File: src/rtl/dmem_arbiter.sv
// dmem_arbiter
//   Two-requester arbiter in front of a single-port data memory. The core
//   normally has priority; an external/debug requester that has waited
//   STARVE_LIMIT cycles without a grant gets priority for one grant.
//
// Ports
//   clk, rst_n                        clock, asynchronous active-low reset
//   c_req/c_we/c_addr/c_wdata         core request (held until granted)
//   c_gnt                             core request accepted this cycle
//   c_rvalid/c_rdata                  core read data, one cycle after grant
//   e_*                               same set for the external requester
//   mem_wr_en/mem_addr/mem_wr_data    memory write port and shared address
//   mem_rd_data                       combinational memory read data
module dmem_arbiter #(
  parameter int unsigned STARVE_LIMIT = 4
) (
  input  logic        clk,
  input  logic        rst_n,
  input  logic        c_req,
  input  logic        c_we,
  input  logic [31:0] c_addr,
  input  logic [31:0] c_wdata,
  output logic        c_gnt,
  output logic        c_rvalid,
  output logic [31:0] c_rdata,
  input  logic        e_req,
  input  logic        e_we,
  input  logic [31:0] e_addr,
  input  logic [31:0] e_wdata,
  output logic        e_gnt,
  output logic        e_rvalid,
  output logic [31:0] e_rdata,
  output logic        mem_wr_en,
  output logic [31:0] mem_addr,
  output logic [31:0] mem_wr_data,
  input  logic [31:0] mem_rd_data
);

  localparam logic [3:0] LIMIT = 4'(STARVE_LIMIT);

  typedef enum logic {CORE_PRI = 1'b0, EXT_PRI = 1'b1} pri_t;

  pri_t       state;
  logic [3:0] starve_cnt;
  logic [3:0] starve_cnt_nxt;

  // Grants are forced low while reset is asserted so that no access, and in
  // particular no write, can slip through during reset.
  always_comb begin
    c_gnt = 1'b0;
    e_gnt = 1'b0;
    if (rst_n) begin
      if (state == CORE_PRI) begin
        c_gnt = c_req;
        e_gnt = e_req & ~c_req;
      end else begin
        e_gnt = e_req;
        c_gnt = c_req & ~e_req;
      end
    end
  end

  // The core owns the address/data bus whenever the external side is not granted.
  always_comb begin
    mem_addr    = e_gnt ? e_addr  : c_addr;
    mem_wr_data = e_gnt ? e_wdata : c_wdata;
    mem_wr_en   = (c_gnt & c_we) | (e_gnt & e_we);
  end

  always_comb begin
    starve_cnt_nxt = starve_cnt;
    if (e_gnt || !e_req) begin
      starve_cnt_nxt = 4'd0;
    end else if (starve_cnt < LIMIT) begin
      starve_cnt_nxt = starve_cnt + 4'd1;
    end
  end

  // Priority FSM and starvation counter
  always_ff @(posedge clk or negedge rst_n) begin
    if (!rst_n) begin
      state      <= CORE_PRI;
      starve_cnt <= 4'd0;
    end else begin
      starve_cnt <= starve_cnt_nxt;
      case (state)
        CORE_PRI: if (starve_cnt_nxt == LIMIT) state <= EXT_PRI;
        EXT_PRI:  if (e_gnt || !e_req)         state <= CORE_PRI;
        default:  state <= CORE_PRI;
      endcase
    end
  end

  // Read return stage: data captured at the grant edge, valid for one cycle
  always_ff @(posedge clk or negedge rst_n) begin
    if (!rst_n) begin
      c_rvalid <= 1'b0;
      e_rvalid <= 1'b0;
      c_rdata  <= 32'd0;
      e_rdata  <= 32'd0;
    end else begin
      c_rvalid <= c_gnt & ~c_we;
      e_rvalid <= e_gnt & ~e_we;
      if (c_gnt && !c_we) c_rdata <= mem_rd_data;
      if (e_gnt && !e_we) e_rdata <= mem_rd_data;
    end
  end

endmodule

File: config.mk
export PLATFORM = ihp-sg13g2
export DESIGN_NAME = dmem_arbiter
export DESIGN_NICKNAME = d
export VERILOG_FILES = /design/src/rtl/dmem_arbiter.sv
export SDC_FILE = /design/constraint.sdc
export NUM_CORES = 1
export LEC_CHECK = 0
export ABC_AREA = 1
export BUFFER_PORTS_ARGS = -buffer_cell sg13g2_buf_2
export CAP_MARGIN = 15
export CORE_AREA = 35 35 157 160
export CTS_CLUSTER_DIAMETER = 60
export DETAILED_ROUTE_END_ITERATION = 8
export DIE_AREA = 0 0 192 195
export PLACE_DENSITY = 0.82
export SYNTH_ARGS = -nofsm -noshare
export SYNTH_HDL_FRONTEND = slang
export SYNTH_SLANG_ARGS = --single-unit
File: constraint.sdc
create_clock -name clk -period 2 [get_ports clk]
set_input_delay 0.3 -clock clk [delete_from_list [all_inputs] [get_ports clk]]
set_output_delay 0.3 -clock clk [all_outputs]
set_load 0.005 [all_outputs]
==> results.py <==
metrics = {
    "drt": {
        "routed_wire_length_per_instance_um": 39.01,
        "detail_route.first_pass.iterations": 4,
        "wl_um": 27740,
        "detailed_route_drc_error_count": 0,
        "drt_first_iter_violations": 222,
        "route.detailed.vias_per_inst": 5.304,
        "ant_nets": 0,
        "vias": 3771,
    },
    "placed_design": {
        "dpl.hpwl_um": 25090,
        "io_buffers": 298,
        "globalplace.congestion": 0.7893,
    },
    "clock_tree": {
        "cts.hold.buffers_added": 0,
        "cts_tree": "built",
        "tritoncts_buffers": 17,
        "clockRootBuffer": "buf_4",
        "postCtsSetupRepairBufs": 0,
        "clockBufferDepth": 2,
        "clk-insertion-delay-late_ns": 0.33,
        "clk_pin_slew_worst_paths_ns": 0.03,
        "cts_sinks": 71,
        "cts_htree_levels": 4,
        "ctsResizeCount": 0,
    },
    "timing": {
        "post-route-period-util_pct": 87.94,
        "setup_failing_eps_final": 0,
        "post_route_setup_tns_ns": 0,
        "tightest_slew_ns": 0.2426,
        "timing.max_slew.rel_slack_pct": 90.33,
        "clock.fmax_ghz": 0.5686,
        "grt_setup_unrepaired": "no",
        "drv_fanout": 1,
        "timing.clock.skew_ns": 0.004753,
        "final-max-slew-violation-count": 0,
        "period_needed_ns": 1.759,
        "timing_hold_violations_final": 0,
    },
    "yosys": {
        "area_share_of_the_leading_cell_type_in_the_synthesized_netlist_pct": 53.58,
        "post-synth-top-area-cell": "dfrbpq_1",
        "post_synth_inst_count": 362,
        "largest_cells_by_area_after_synthesis": "dfrbpq_1 (54%), mux2_1 (18%), o21ai_1 (9.1%)",
        "synth_warnings": 1,
        "synth.cell_area_um2": 6492,
        "yosysSeqAreaShare_pct": 53.58,
        "ys_ff_latch": 71,
        "ys_types": 15,
        "synthesis.area_per_instance_um2": 17.93,
        "synth_fp_nets": 528,
    },
    "grt": {
        "gr-usage-all-layers_pct": 9.216,
        "grt_antenna_before_repair": 0,
        "grt.busiest_layer": "Metal3",
        "use_metal2_pct": 18.15,
        "grt_max_degree": 17,
        "global_route_wire_length_before_repair_um": 35600,
        "globalRouteOverflowTotal": 0,
        "gr-usage-metal4_pct": 0,
        "grtUsagemetal3_pct": 18.57,
        "number_of_global_route_vias_before_repair": 3712,
    },
    "floorplan": {
        "io_pins": 299,
        "die_height_um": 195,
        "dieWidth_um": 192,
        "fp.coreArea_um2": 14750,
        "start_util_pct": 44.02,
        "placementRows": 32,
        "die_outline_area_um2": 37440,
        "tapcell.inserted": 0,
    },
    "finish": {
        "n_antenna_cell": 0,
        "num-nets-final": 870,
        "top_library_cells_by_usage_in_the_layout_fill_and_taps_aside": "buf_2 (300), nand2_1 (80), dfrbpq_1 (71), o21ai_1 (65), mux2_1 (64)",
        "area.growth.synth_to_final_pct": 49.39,
        "nFillCells": 706,
        "layout-drive-gt1-share_pct": 45.29,
        "utilization_pct": 65.76,
        "final_common_cell": "buf_2",
    },
    "job": {
        "max_cap_violations": 0,
    },
    "critical_path": {
        "worst_ep_arrival_time_ns": 1.46,
        "setup.worst_path.end_class": "primary output",
        "worst-endpoint-required_ns": 1.70,
        "worst-path-max-fanout": 8,
        "critical_path_class": "reg -> out",
        "setup.worst_path.start_class": "flip-flop",
    },
    "hold_path": {
        "timing.hold.worst.class": "in -> reg",
    },
    "status": {
        "violated_checks": "fanout limit",
        "outcome": "finished with violations",
    },
    "power": {
        "power.density_cell_area_nw_per_um2": 407.2,
        "vdd.ir_drop.worst_mv": 5.774,
        "p_leak_nw": 397.3,
    },
}
routing by layer:
| layer | wire length (µm) | up-vias |
|---|---|---|
| Metal1 | - | 1931 |
| Metal2 | 11330 | 1750 |
| Metal3 | 15890 | 88 |
| Metal4 | 503 | 2 |
| Metal5 | 10 | - |
cell usage after synthesis (all sizes together):
cell type	count
a21oi	3
buf	21
dfrbpq	71
inv	46
mux2	64
nand2	80
nand2b	2
nand3	4
nor2	6
o21ai	65
final timing paths:
path	from	to	slack, ns	depth (start not counted)
max	state	mem_wr_data[27]	0.24	7
max reg2reg	state	c_rdata[6]	0.83	7
min	mem_rd_data[13]	c_rdata[13]	0.16	3
min reg2reg	e_rdata[3]	e_rdata[3]	0.29	2
min in group asynchronous	rst_n	c_rdata[26]	0.36	2
max in group asynchronous	rst_n	e_rdata[25]	0.86	5
kinds of logic after synthesis:
logic type | synth area share (%)
buffers and inverters | 8.440
multiplexers | 17.89
AND/OR/NAND/NOR | 10.51
flip-flops | 53.58
AO/OA/AOI/OAI | 9.586
sequential cells by signal, indices dropped and copies added (netlist names):
| name | count |
|---|---|
| c_rdata | 32 |
| e_rdata | 32 |
| starve_cnt | 4 |
| c_rvalid | 1 |
| e_rvalid | 1 |
| state | 1 |
worst max-delay path: stages, from the launching register on:
cell and delay [ns]:
dfrbpq_1 0.20, inv_1 0.06, a21oi_2 0.10, buf_4 0.14
buf_2 0.11, buf_1 0.21, mux2_1 0.21, buf_2 0.10
per-stage QoR:
stage          hold slack (ns)  worst slack (ns)  std cells  power (mW)  cell area [µm²]
5_1_grt                 0.1383            0.1647        711       4.105             9698
3_5_place_dp            0.2816            0.3844        685       2.977             9257
2_1_floorplan           0.2750            0.8874        362       2.500             6492
3_3_place_gp            0.2775            0.4736        684       2.947             9250
4_1_cts                 0.1488            0.2372        711       3.981             9698
6_report                0.1619            0.2411        711       3.949             9698
report_power, final:
group	switching [mW]	internal (mW)	total (mW)
sequential	0.0781	2.20	2.28
clock	0.385	0.615	1.00
combinational	0.313	0.358	0.671
cell type report:
class | instances | area [µm²] | share of cell area, %
flip-flops and latches | 71 | 3478 | 35.87
repair buffers | 344 | 3063 | 31.58
multi-input cells | 224 | 2466 | 25.43
clock buffers | 17 | 391.9 | 4.041
inverters | 46 | 250.4 | 2.582
clock inverters | 9 | 48.99 | 0.5051
No activity file was read; power rests on OpenSTA's default activity.
